## config.mk

```make
export PLATFORM = ihp-sg13g2
export DESIGN_NAME = ram_scan_reader
export DESIGN_NICKNAME = d
export VERILOG_FILES = /design/src/rtl/ram_scan_reader.sv
export SDC_FILE = /design/constraint.sdc
export NUM_CORES = 1
export LEC_CHECK = 0
export ABC_AREA = 1
export BUFFER_PORTS_ARGS = -buffer_cell sg13g2_buf_4
export CORE_MARGIN = 25
export CORE_UTILIZATION = 40
export DETAILED_ROUTE_END_ITERATION = 7
export GPL_ROUTABILITY_DRIVEN = 0
export PLACE_DENSITY = 0.66
export SKIP_LAST_GASP = 1
export SLEW_MARGIN = 20
export SYNTH_ARGS = -nofsm -noshare
export SYNTH_HDL_FRONTEND = slang
export SYNTH_SLANG_ARGS = --single-unit
```

## constraint.sdc

```tcl
create_clock -name clk -period 1 [get_ports clk]
set_input_delay 0 -clock clk [delete_from_list [all_inputs] [get_ports clk]]
set_output_delay 0 -clock clk [all_outputs]
set_load 0.005 [all_outputs]
```

## src/rtl/ram_scan_reader.sv

```systemverilog
// ram_scan_reader: read-side scan master for the registered-input RAM.
// Walks addresses 0..DEPTH-1 and presents each word with its address on a
// valid/ready port. It waits a fixed RD_LAT edges after every address change
// so that the RAM's input flop stage has settled.
//
//   state   | meaning
//   --------+-----------------------------------------------------------
//   IDLE    | no scan in progress, waiting for start
//   WAIT    | address driven, counting down the RAM read latency
//   PRESENT | word captured and offered on the output port
//   DONE    | one-cycle completion pulse after the last word
module ram_scan_reader #(
    parameter int ADDR_W = 5,
    parameter int DATA_W = 3,
    parameter int DEPTH  = 32,
    parameter int RD_LAT = 2
) (
    input  logic              clk,
    input  logic              Reset_n,
    input  logic              start,
    input  logic              cont,
    input  logic              abort,
    output logic [ADDR_W-1:0] mem_addr,
    output logic              mem_wren,
    input  logic [DATA_W-1:0] mem_q,
    output logic [ADDR_W-1:0] out_addr,
    output logic [DATA_W-1:0] out_data,
    output logic              out_valid,
    input  logic              out_ready,
    output logic              busy,
    output logic              done
);

    localparam int CNT_W = $clog2(RD_LAT + 1);
    localparam logic [ADDR_W-1:0] LAST_ADDR = ADDR_W'(DEPTH - 1);
    localparam logic [CNT_W-1:0]  LAT_LOAD  = CNT_W'(RD_LAT);

    typedef enum logic [1:0] {
        IDLE    = 2'd0,
        WAIT    = 2'd1,
        PRESENT = 2'd2,
        DONE    = 2'd3
    } state_t;

    state_t            state, state_nxt;
    logic [CNT_W-1:0]  cnt, cnt_nxt;
    logic [ADDR_W-1:0] addr_nxt;
    logic [ADDR_W-1:0] out_addr_nxt;
    logic [DATA_W-1:0] out_data_nxt;

    // The reader never writes; outputs that are pure state decodes clear
    // together with the state register on reset.
    assign mem_wren  = 1'b0;
    assign out_valid = (state == PRESENT);
    assign busy      = (state == WAIT) || (state == PRESENT);
    assign done      = (state == DONE);

    // State, address, latency counter and presented-word registers.
    always_ff @(posedge clk or negedge Reset_n) begin
        if (!Reset_n) begin
            state    <= IDLE;
            cnt      <= '0;
            mem_addr <= '0;
            out_addr <= '0;
            out_data <= '0;
        end else begin
            state    <= state_nxt;
            cnt      <= cnt_nxt;
            mem_addr <= addr_nxt;
            out_addr <= out_addr_nxt;
            out_data <= out_data_nxt;
        end
    end

    // Next-state and next-register values; abort wins over an accept.
    always_comb begin
        state_nxt    = state;
        cnt_nxt      = cnt;
        addr_nxt     = mem_addr;
        out_addr_nxt = out_addr;
        out_data_nxt = out_data;
        case (state)
            IDLE: begin
                if (start) begin
                    addr_nxt  = '0;
                    cnt_nxt   = LAT_LOAD;
                    state_nxt = WAIT;
                end
            end
            WAIT: begin
                if (abort) begin
                    state_nxt = IDLE;
                end else if (cnt == '0) begin
                    out_data_nxt = mem_q;
                    out_addr_nxt = mem_addr;
                    state_nxt    = PRESENT;
                end else begin
                    cnt_nxt = cnt - CNT_W'(1);
                end
            end
            PRESENT: begin
                if (abort) begin
                    state_nxt = IDLE;
                end else if (out_ready) begin
                    if (mem_addr != LAST_ADDR) begin
                        addr_nxt  = mem_addr + ADDR_W'(1);
                        cnt_nxt   = LAT_LOAD;
                        state_nxt = WAIT;
                    end else if (cont) begin
                        addr_nxt  = '0;
                        cnt_nxt   = LAT_LOAD;
                        state_nxt = WAIT;
                    end else begin
                        state_nxt = DONE;
                    end
                end
            end
            DONE: begin
                state_nxt = IDLE;
            end
            default: begin
                state_nxt = IDLE;
            end
        endcase
    end

endmodule

```

## Word level (Yosys, flattened, before mapping)

Index checks and enable logic that the tools add are counted.

| word-level totals | value |
|---|---|
| bits of input ports | 9 |
| output and inout bits | 17 |
| word-level logic and storage cells | 51 |
| bits in registers | 17 |

| cells by class | value |
|---|---|
| $add $sub $neg | 2 |
| multiplexer cells | 22 |
| eq/ne operators | 12 |
| reductions and logical operators | 9 |
| bitwise operators | 1 |

Operators with widths:

| cell | number |
|---|---|
| two-way mux 2 bit | 14 |
| two-way mux 5 bit | 5 |
| case mux 5 bit (2 select lines) | 1 |
| inequality test 3 x 2 -> 1 bit, second input constant | 3 |
| inequality test 2 bit, second input constant | 4 |
| case mux 2 bit (4 select lines) | 1 |
| AND reduction 7 bit | 1 |
| case mux 2 bit (3 select lines) | 1 |
| AND reduction 3 bit | 2 |
| adder 5 x 1 -> 5 bit, second input constant | 1 |
| inequality test 5 bit, second input constant | 1 |
| AND reduction 5 bit | 1 |
| == test 2 bit, second input constant | 2 |
| zero test 2 bit | 2 |
| nonzero test 3 bit | 1 |
| == test 2 x 1 -> 1 bit, second input constant | 1 |
| inequality test 2 x 1 -> 1 bit, second input constant | 1 |
| nonzero test 2 bit | 1 |
| subtractor 2 x 1 -> 2 bit, second input constant | 1 |
| logical OR 1 bit | 1 |
| inverter 1 bit | 1 |

## Depth between registers and ports, before layout

Gate-level depths: netlist of run 1.

| depth | value |
|---|---|
| depth after elaboration | 5 |
| gate-level depth with buffers | 8 |
| depth with buffers taken out | 8 |

## Least setup slack after synthesis of run 1

OpenSTA, ideal clock, no wires.

| path | value |
|---|---|
| kind | register -> register |
| start | register mem_addr[1] |
| end | register mem_addr[1] |
| slack | 49 ps |
| buffers on the path | 0 |
| data arrival time | 831 ps |
| cell stages (with the launch flop) | 9 |
| clock period less this slack | 951 ps |
| required time | 880 ps |
| setup time | 120 ps |
| cell sequence | dfrbpq_1 -> nand2_2 -> nor3_2 -> nand3_1 -> nand2_1 -> nand2_2 -> nand3_1 -> nand2_1 -> nand2_1 |

| between the ends | value |
|---|---|
| longest elaborated chain between the ends | 5 |
| elaborated cells between the ends (all ways) | 8 |
| those cells by class | 1 x add/sub; 2 x eq/ne; 4 x mux; 1 x reduce/logical |

RTL lines:

| item | line | RTL |
|---|---|---|
| start, declared | 23 | `output logic [ADDR_W-1:0] mem_addr,` |
| start signal, assigned | 69 | `mem_addr <= addr_nxt;` |
| adder 5 x 1 -> 5 bit or inequality test 5 bit (tied branches) | 106, 105 |  |
| two-way mux 5 bit | 105 | `if (mem_addr != LAST_ADDR) begin` |
| two-way mux 5 bit | 104 | `end else if (out_ready) begin` |
| two-way mux 5 bit | 102 | `if (abort) begin` |
| case mux 5 bit (2 select lines) | 82 | `case (state)` |

Parallel ways exist; a longest one is shown, timed or not. The select of a mux whose other input is x is not followed.
A chain may end at the register's enable or synchronous reset.

## Worst setup path in the final report of run 1

| path | value |
|---|---|
| start | register mem_addr[0] |
| end | register mem_addr[2] |

The elaborated chain is that of the path after synthesis.

==> summary.txt, run 1 <==
DRC - 0
Post-Route WL - 3390 µm
FF-to-FF Start - mem_addr[0]
Max Cap Viol - 0
Worst Min Path Start - abort
Starting Density - 0.425
Yosys top cell area share - 0.520
worst-skew pair later-pin latency - 190 ps
GRT Total Usage - 0.0399
WP data required - 1070 ps
reg-to-reg endpoint - mem_addr[2]
HPWL after detailed placement - 2680 µm
leading post-synthesis cells by cell area - dfrbpq_1 52%, nand2_1 10%, nor2_1 5.4%
first-pass GRT wire length - 5270 µm
NumNets Final - 167
Critical path buffers and inverters - 0
Critical-path top delay cell - dfrbpq_1
Crit. End Element - register
antenna violations before repair - 0
DR WL/cell - 21.3 µm
count of cell types in the netlist - 23
DRT Pass-1 Iters - 4
area grow syn2layout - 39.4%
syn_area_per_cell - 15.6 µm²
Max-slew headroom - 0.920
initial detailed-routing violation count - 70
crit path cell chain - nand2_2 -> nor3_2 -> nand3_1 -> nand2_1 -> nand2_2 -> nand3_1 -> nand2_1 -> nand2_1
worst vdd ir - 0.00609 V
CTS clk-pin slew, worst paths - 50 ps
clock skew - 2.21 ps
Hold Fails Final Rpt - 0
Worst-Margin Slew - 200 ps
kind of critical path - register to register
# diodes - 0
final core occ - 0.592
hold crit path type - input port to register
Power Density - 1070 nW/µm²
Slowest Stage Delay on Critical Path - 200 ps
crit path time final - 962 ps
share of cells above drive strength 1 - 0.264
Ports - 26
hold path depth - 4
Worst path top cell family by delay - simple AND/OR/NAND/NOR gates
Die Area - 12800 µm²
Via-to-Cell Ratio - 5.31
most numerous cell on the critical path - nand2_1
Clock Sinks - 17
Area after DPL - 2060 µm²
register bit total from synthesis - 17
Mapped Cells - 103
Slew Viols, Final - 0
RSZ-0062 raised after global routing - true
CTS tree - built
max-fanout violation count - 0
outcome - finished clean
Leak - 0.108 µW
Root Driver - buf_2
Critical Path Source Type - register
gr ovfl total - 0
Critical Path AT - 1030 ps
Hold Crit Endpoint - state[0]
final instance area - 2230 µm²
yosys warns - 1
Row Count - 16
Post-synth top flop - dfrbpq_1
H-tree depth - 2
most area-hungry cell type in the Yosys netlist - dfrbpq_1
Antenna Violating Nets Remaining - 0
Post-Syn Nets - 112
mapped cell area - 1600 µm²
final std cells w/o fill - 159
IO buf count - 24
total placed cells including tap cells - 142
DR vias - 845
Vert. Die Dim - 113 µm
vias in the first global route - 863
Die W - 113 µm
worst-path fanout max - 5
period utilization - 0.962
reg2reg setup slack - 40 ps
pin count of the biggest net entering global routing - 8
sequential fraction of the synthesis area - 0.520
core area - 3770 µm²
most common library cells after synthesis - 23 x nand2_1, 17 x dfrbpq_1, 12 x nor2_1, 9 x inv_1, 7 x nand4_1
total CTS buffers - 5
top-count cell post-synth - nand2_1
Max Fclk - 1.04 GHz
Tapcells - 0
fillers - 215
clock tree buffer depth - 2
reg2reg path depth - 8
number of setup violations in the final report - 0
==> layout make-up <==
class | count | area, µm² | share of cell area
flip-flops and latches | 17 | 836 | 0.374
multi-input cells | 72 | 682 | 0.305
repair buffers | 50 | 582 | 0.261
inverters | 11 | 63.5 | 0.0284
clock buffers | 5 | 45.4 | 0.0203
clock inverters | 3 | 16.3 | 0.00731
tie cells | 1 | 7.26 | 0.00325
==> worst register-to-register path: cells and delay by family, from the launching register on <==
family / cells / stage delay [ps]
flip-flops: 1 / 200
AND/OR/NAND/NOR: 8 / 630
==> cells by family after synthesis <==
kind of cell,count (synthesis),share of synthesized area
simple gates,57,0.301
flops,17,0.520
buf+inv,13,0.0498
compound gates,10,0.0668
mux,5,0.0578
other cells,1,0.00453
==> how the worst max path moves through the flow <==
stage                 from     endpoint  cells past startpoint
3_3_place_gp      state[1]  mem_addr[3]                      6
5_1_grt        mem_addr[0]  mem_addr[4]                      8
4_1_cts           state[1]  mem_addr[3]                      6
2_1_floorplan  mem_addr[1]  mem_addr[1]                      8
6_report       mem_addr[0]  mem_addr[2]                      8
3_5_place_dp      state[1]  mem_addr[3]                      6
==> sequential cells by signal (all words and copies together) (netlist names) <==
register / flops
out_addr: 5
state: 2
mem_addr: 5
out_data: 3
cnt: 2
==> timing repair <==
item / 4_1_cts / 5_1_grt
setup buffers: 0 / 5
gates resized for setup: 0 / 3
hold buffers: 3 / 1
hold endpoints to repair: 5 / 1
endpoints found under the setup margin: 0 / 11
==> power by group <==
group	total, µW	internal [µW]	switching (µW)
logic	853	443	411
clock network	261	108	153
registers	1280	1200	89.0
==> through the flow <==
stage	worst slack (ps)	power, µW	TNS [ps]	hold slack (ps)
after detailed placement	44.2	2120	0	199
after floorplan	49.1	1720	0	97.0
final	37.9	2400	0	59.2
after global routing	-42.6	2560	-171	48.9
after global placement	51.3	2120	0	201
after CTS	28.2	2390	0	6.84
==> routing by layer <==
layer | GRT usage | vias to the layer above | wire [µm]
Metal1 | - | 463 | -
Metal2 | 0.0974 | 375 | 1690
Metal3 | 0.0659 | 7 | 1680
Metal4 | 0 | 0 | 14
Metal5 | 0 | - | 0
==> placed cells by master, fill, tap and decap left out, types with 3 or more instances in the layout <==
cell and count:
dlygate4sd3_1 4, nor2_1 12, nor3_1 5, buf_4 25, nand3_1 3, nand2_1 23
inv_1 12, dfrbpq_1 15, buf_2 6, buf_1 20, o21ai_1 4, nand4_1 7
mux2_1 4
Power figures use the tool's default switching activity.
==> inputs of run 2 (changes only) <==
- RECOVER_POWER: default -> 100
- SLEW_MARGIN: 20 -> 0
==> run 2 against run 1 <==
Compared with the run above:
- via count increased by 2.5%
- sequential share of layout area increased by 0.12 points
- count of clock-buffer cells in the layout unchanged
- first-iteration DRC count increased by 17%
- sequential cell count unchanged
- final cell count unchanged
==> summary.txt, run 2 (same netlist as run 1, synthesis figures left out) <==
outcome - finished clean
CTS tree - built
initial detailed-routing violation count - 82 (+17%)
Tapcells - 0 (unchanged)
Logic pwr share - 0.350 (-0.006)
Row Count - 16 (unchanged)
worst vdd ir - 0.00609 V (about the same)
Post-Route WL - 3400 µm (+0.44%)
HPWL after detailed placement - 2680 µm (unchanged)
total placed cells including tap cells - 142 (unchanged)
# diodes - 0 (unchanged)
Crit. End Element - register
total CTS buffers - 5 (unchanged)
Max Cap Viol - 0 (unchanged)
Die Area - 12800 µm² (unchanged)
Worst-Margin Slew - 197 ps (-2.99 ps)
crit path time final - 959 ps (-3.17 ps)
reg2reg setup slack - 40 ps (about the same)
Vert. Die Dim - 113 µm (unchanged)
IO buf count - 24 (unchanged)
Power Density - 1060 nW/µm² (-1.0%)
DRT Pass-1 Iters - 4 (unchanged)
Hold Fails Final Rpt - 0 (unchanged)
Clock power frac - 0.111 (+0.002)
DR WL/cell - 21.4 µm (+0.44%)
clock tree buffer depth - 2 (unchanged)
Ports - 26 (unchanged)
max-fanout violation count - 0 (unchanged)
Max-slew headroom - 0.921 (+0.00119)
Max Fclk - 1.04 GHz (+0.33%)
Critical-path top delay cell - dfrbpq_1
CP endpoint - mem_addr[2]
final core occ - 0.590 (-0.00192)
CTS clk-pin slew, worst paths - 60 ps (about the same)
Clock Sinks - 17 (unchanged)
worst hold margin - 59.3 ps (+0.127 ps)
fillers - 216 (+0.47%)
Multi-input gate area - 682 µm² (unchanged)
Via-to-Cell Ratio - 5.45 (+2.5%)
switching power - 643 µW (-1.4%)
most numerous cell on the critical path - nand2_1
Die W - 113 µm (unchanged)
period utilization - 0.959 (-0.00317)
commonest non-fill, non-tap cell in the layout - nand2_1
final std cells w/o fill - 159 (unchanged)
clock skew - 3.27 ps (+1.05 ps)
Sw Ratio - 0.272 (about the same)
worst-skew pair later-pin latency - 190 ps (about the same)
crit path cell chain - nand2_2 -> nor3_2 -> nand3_1 -> nand2_1 -> nand2_2 -> nand3_1 -> nand2_1 -> nand2_1
Root Driver - buf_2
H-tree depth - 2 (unchanged)
CP startpoint - mem_addr[0]
Reg power frac - 0.539 (+0.004)
sequential standard cell area - 836 µm² (unchanged)
hold crit path type - input port to register
Leak - 0.106 µW (-2.1%)
DRC - 0 (unchanged)
commonest non-fill, non-tap cells in the layout - 23 x nand2_1, 21 x buf_1, 15 x dfrbpq_1
post-placement setup slack - 44.2 ps (unchanged)
internal cell power - 1720 µW (-1.3%)
vias in the first global route - 863 (unchanged)
kind of critical path - register to register
hold path depth - 4 (unchanged)
DR vias - 866 (+2.5%)
GRT Total Usage - 0.0399 (unchanged)
antenna violations before repair - 0 (unchanged)
Critical Path AT - 1030 ps (about the same)
Final WS setup - 41.1 ps (+3.17 ps)
reg-to-reg endpoint - mem_addr[2]
Slew Viols, Final - 0 (unchanged)
WP data required - 1070 ps (about the same)
Slowest Stage Delay on Critical Path - 200 ps (about the same)
share of cells above drive strength 1 - 0.170 (-0.0943)
Top Registers - mem_addr x5, out_addr x5, out_data x3
Critical Path Source Type - register
worst-path fanout max - 5 (unchanged)
area grow syn2layout - 39.0%
NumNets Final - 167 (unchanged)
reg2reg path depth - 8 (unchanged)
Starting Density - 0.425 (unchanged)
number of setup violations in the final report - 0 (unchanged)
core area - 3770 µm² (unchanged)
pin count of the biggest net entering global routing - 8 (unchanged)
first-pass GRT wire length - 5270 µm (unchanged)
Antenna Violating Nets Remaining - 0 (unchanged)
RSZ-0062 raised after global routing - true
FF-to-FF Start - mem_addr[0]
gr ovfl total - 0 (unchanged)
run 2: power groups by stage:
stage | logic [µW] | registers, µW | clock network, µW
floorplan | 426 | 1290 | 0
global placement | 825 | 1290 | 0
CTS | 838 | 1280 | 272
detailed placement | 826 | 1290 | 0
global route | 917 | 1290 | 311
finish | 827 | 1280 | 263
run 2: area by class of cell:
cell class	instances	share of cell area
Sequential cell	17	0.376
Timing Repair Buffer	50	0.258
Multi-Input combinational cell	72	0.306
Tie cell	1	0.00326
Clock buffer	5	0.0204
Clock inverter	3	0.00733
Inverter	11	0.0285
run 2: worst max-delay path: cells and delay by family, from the launching register on:
family           cells  cell delay (ps)
DFF                  1              200
and+or+nand+nor      8              630
run 2: worst min-delay path by stage:
stage,from,end,slack [ps]
final,abort,state[0],60
after global routing,abort,state[0],50
after CTS,mem_q[2],out_data[2],7
after detailed placement,Reset_n,mem_addr[3],200
after global placement,Reset_n,mem_addr[3],200
after floorplan,Reset_n,cnt[0],100
run 2: per-stage QoR:
step                      instance area (µm²)  TNS, ps  power, µW
after CTS                                2180        0       2390
after global placement                   2060        0       2120
after floorplan                          1600        0       1720
final                                    2230        0       2370
after detailed placement                 2060        0       2120
after global routing                     2230     -171       2520
run 2: layer usage:
metal / wire length (µm) / GRT usage / vias up
Metal1: - / - / 462
Metal5: 3 / 0 / -
Metal3: 1690 / 0.0659 / 11
Metal2: 1660 / 0.0974 / 391
Metal4: 44 / 0 / 2
run 2: repair_timing:
action	CTS	global route
setup buffers	0	5
endpoints found under the hold margin	5	1
setup endpoints to repair	0	11
hold buffers	3	1
resized for setup	0	3
==> inputs of run 3 (changes only) <==
- CORE_AREA: default -> 25 25 88 91
- CORE_MARGIN: 25 -> default
- CORE_UTILIZATION: 40 -> default
- DIE_AREA: default -> 0 0 113 116
- PLACE_DENSITY: 0.66 -> 0.68
- SLEW_MARGIN: 0 -> 20
==> run 3 against run 2 <==
Compared with the run above:
- count of clock-buffer cells in the layout unchanged
- cell area decreased by 0.65%
- sequential cell count did not move
- global-route usage down 0.33 points
- fmax shrank 1.6%
- hold slack better by 6.1 ps
- sequential share of layout area increased by 0.25 points
- sequential power barely moved
- wire length shrank 1.6%
- combinational power is 1% higher
- die area up 2.1%
- register-to-register slack worse by 20 ps
==> summary.txt, run 3 (same netlist as run 1, synthesis figures left out) <==
initial detailed-routing violation count - 66 (-20%)
Critical Path AT - 1060 ps (+30 ps)
Critical Path Source Type - register
crit path time final - 975 ps (+15.7 ps)
worst-path fanout max - 6 (+1)
Hold Fails Final Rpt - 0 (unchanged)
Die W - 113 µm (-0.25%)
Antenna Violating Nets Remaining - 0 (unchanged)
Vert. Die Dim - 116 µm (+2.4%)
total placed cells including tap cells - 141 (-0.70%)
Row Count - 17 (+1)
Post-Route WL - 3350 µm (-1.6%)
period utilization - 0.975 (+0.0157)
Root Driver - buf_2
Max Fclk - 1.03 GHz (-1.6%)
worst-skew pair later-pin latency - 200 ps (about the same)
vias in the first global route - 821 (-4.9%)
total CTS buffers - 5 (unchanged)
Clock Sinks - 17 (unchanged)
max-fanout violation count - 0 (unchanged)
antenna violations before repair - 0 (unchanged)
outcome - finished clean
GRT Total Usage - 0.0366 (-0.00328)
DRT Pass-1 Iters - 4 (unchanged)
DRC - 0 (unchanged)
Tapcells - 0 (unchanged)
DR WL/cell - 21.3 µm (-0.30%)
Slew Viols, Final - 0 (unchanged)
Multi-input gate area - 682 µm² (unchanged)
first-pass GRT wire length - 5120 µm (-2.9%)
core area - 4010 µm² (+6.2%)
DR vias - 865 (-0.12%)
Starting Density - 0.400 (-0.0250)
kind of critical path - register to register
pin count of the biggest net entering global routing - 9 (+1)
area grow syn2layout - 38.1%
final std cells w/o fill - 157 (-1.3%)
worst vdd ir - 0.00530 V (-13%)
WP data required - 1080 ps (about the same)
clock tree buffer depth - 2 (unchanged)
Leak - 0.123 µW (+16%)
Die Area - 13100 µm² (+2.1%)
H-tree depth - 2 (unchanged)
commonest non-fill, non-tap cell in the layout - nand2_1
sequential standard cell area - 836 µm² (unchanged)
Crit. End Element - register
Max-slew headroom - 0.919 (-0.00232)
CTS clk-pin slew, worst paths - 70 ps (about the same)
RSZ-0062 raised after global routing - true
number of setup violations in the final report - 0 (unchanged)
Max Cap Viol - 0 (unchanged)
Via-to-Cell Ratio - 5.51 (+1.2%)
Ports - 26 (unchanged)
# diodes - 0 (unchanged)
CTS tree - built
gr ovfl total - 0 (unchanged)
fillers - 241 (+12%)
clock skew - 13.4 ps (+10.2 ps)
NumNets Final - 165 (-1.2%)
commonest non-fill, non-tap cells in the layout - 23 x nand2_1, 20 x buf_1, 15 x dfrbpq_1
Overall Power - 2380 µW (+0.76%)
share of cells above drive strength 1 - 0.178 (+0.00853)
Worst-Margin Slew - 203 ps (+5.82 ps)
Top Registers - mem_addr x5, out_addr x5, out_data x3
hold crit path type - input port to register
IO buf count - 24 (unchanged)
HPWL after detailed placement - 2570 µm (-4.2%)
Power Density - 1080 nW/µm² (+1.4%)
final core occ - 0.552 (-0.0383)
==> run 3: cell count changes in the layout (fill, tap and decap cells not counted), sizes merged <==
cell,previous run,this run
buf,37,36
dlygate4sd2,14,13
==> run 3: final timing paths <==
check / startpoint / to / slack [ps] / cells after the start
worst min-delay path: abort / state[0] / 70 / 4
min in group asynchronous: Reset_n / state[1] / 440 / 2
worst max-delay path: mem_addr[0] / mem_addr[0] / 30 / 8
max in group asynchronous: Reset_n / out_addr[3] / 280 / 3
worst min register to register: out_addr[3] / out_addr[3] / 290 / 2
worst max register to register: mem_addr[0] / mem_addr[0] / 30 / 8
==> run 3: power breakdown <==
group / switching, µW / internal, µW
clock network: 166 / 108
registers: 77.0 / 1200
logic: 423 / 416
total: 665 / 1720
==> run 3: what timing repair did <==
action                                 CTS  global route
hold buffers                             1             3
resized for setup                        0             4
setup buffers                            0             4
setup endpoints to repair                0            15
endpoints found under the hold margin    2             3
==> run 3: layer usage <==
layer | global-route usage | vias to the layer above | routed length (µm)
Metal4 | 0 | 0 | 49
Metal1 | - | 459 | -
Metal2 | 0.0791 | 389 | 1590
Metal5 | 0 | - | 0
Metal3 | 0.0680 | 17 | 1710
==> run 3: per-stage QoR <==
step | setup WS [ps] | TNS [ps] | hold slack (ps) | area [µm²]
after floorplan | 49.1 | 0 | 97.0 | 1600
after global placement | 39.7 | 0 | 199 | 2060
after detailed placement | 41.4 | 0 | 197 | 2060
after CTS | 22.8 | 0 | 0.741 | 2140
after global routing | -69.5 | -436 | 59.9 | 2210
final | 25.4 | 0 | 65.4 | 2210
==> run 3: critical path, stage by stage (launching register included) <==
cell and delay (ps):
dfrbpq_1 200, nand2_2 70, nor3_2 90, nand3_1 110, nand2_1 60, nand2_2 90
nand3_1 130, nand2_1 70, nand2_1 40
==> run 3: area by class of cell <==
| cell class | instances | area share |
|---|---|---|
| flip-flops and latches | 17 | 0.378 |
| multi-input cells | 72 | 0.308 |
| repair buffers | 48 | 0.253 |
| inverters | 11 | 0.0295 |
| clock buffers | 5 | 0.0205 |
| clock inverters | 3 | 0.00738 |
| tie cells | 1 | 0.00328 |
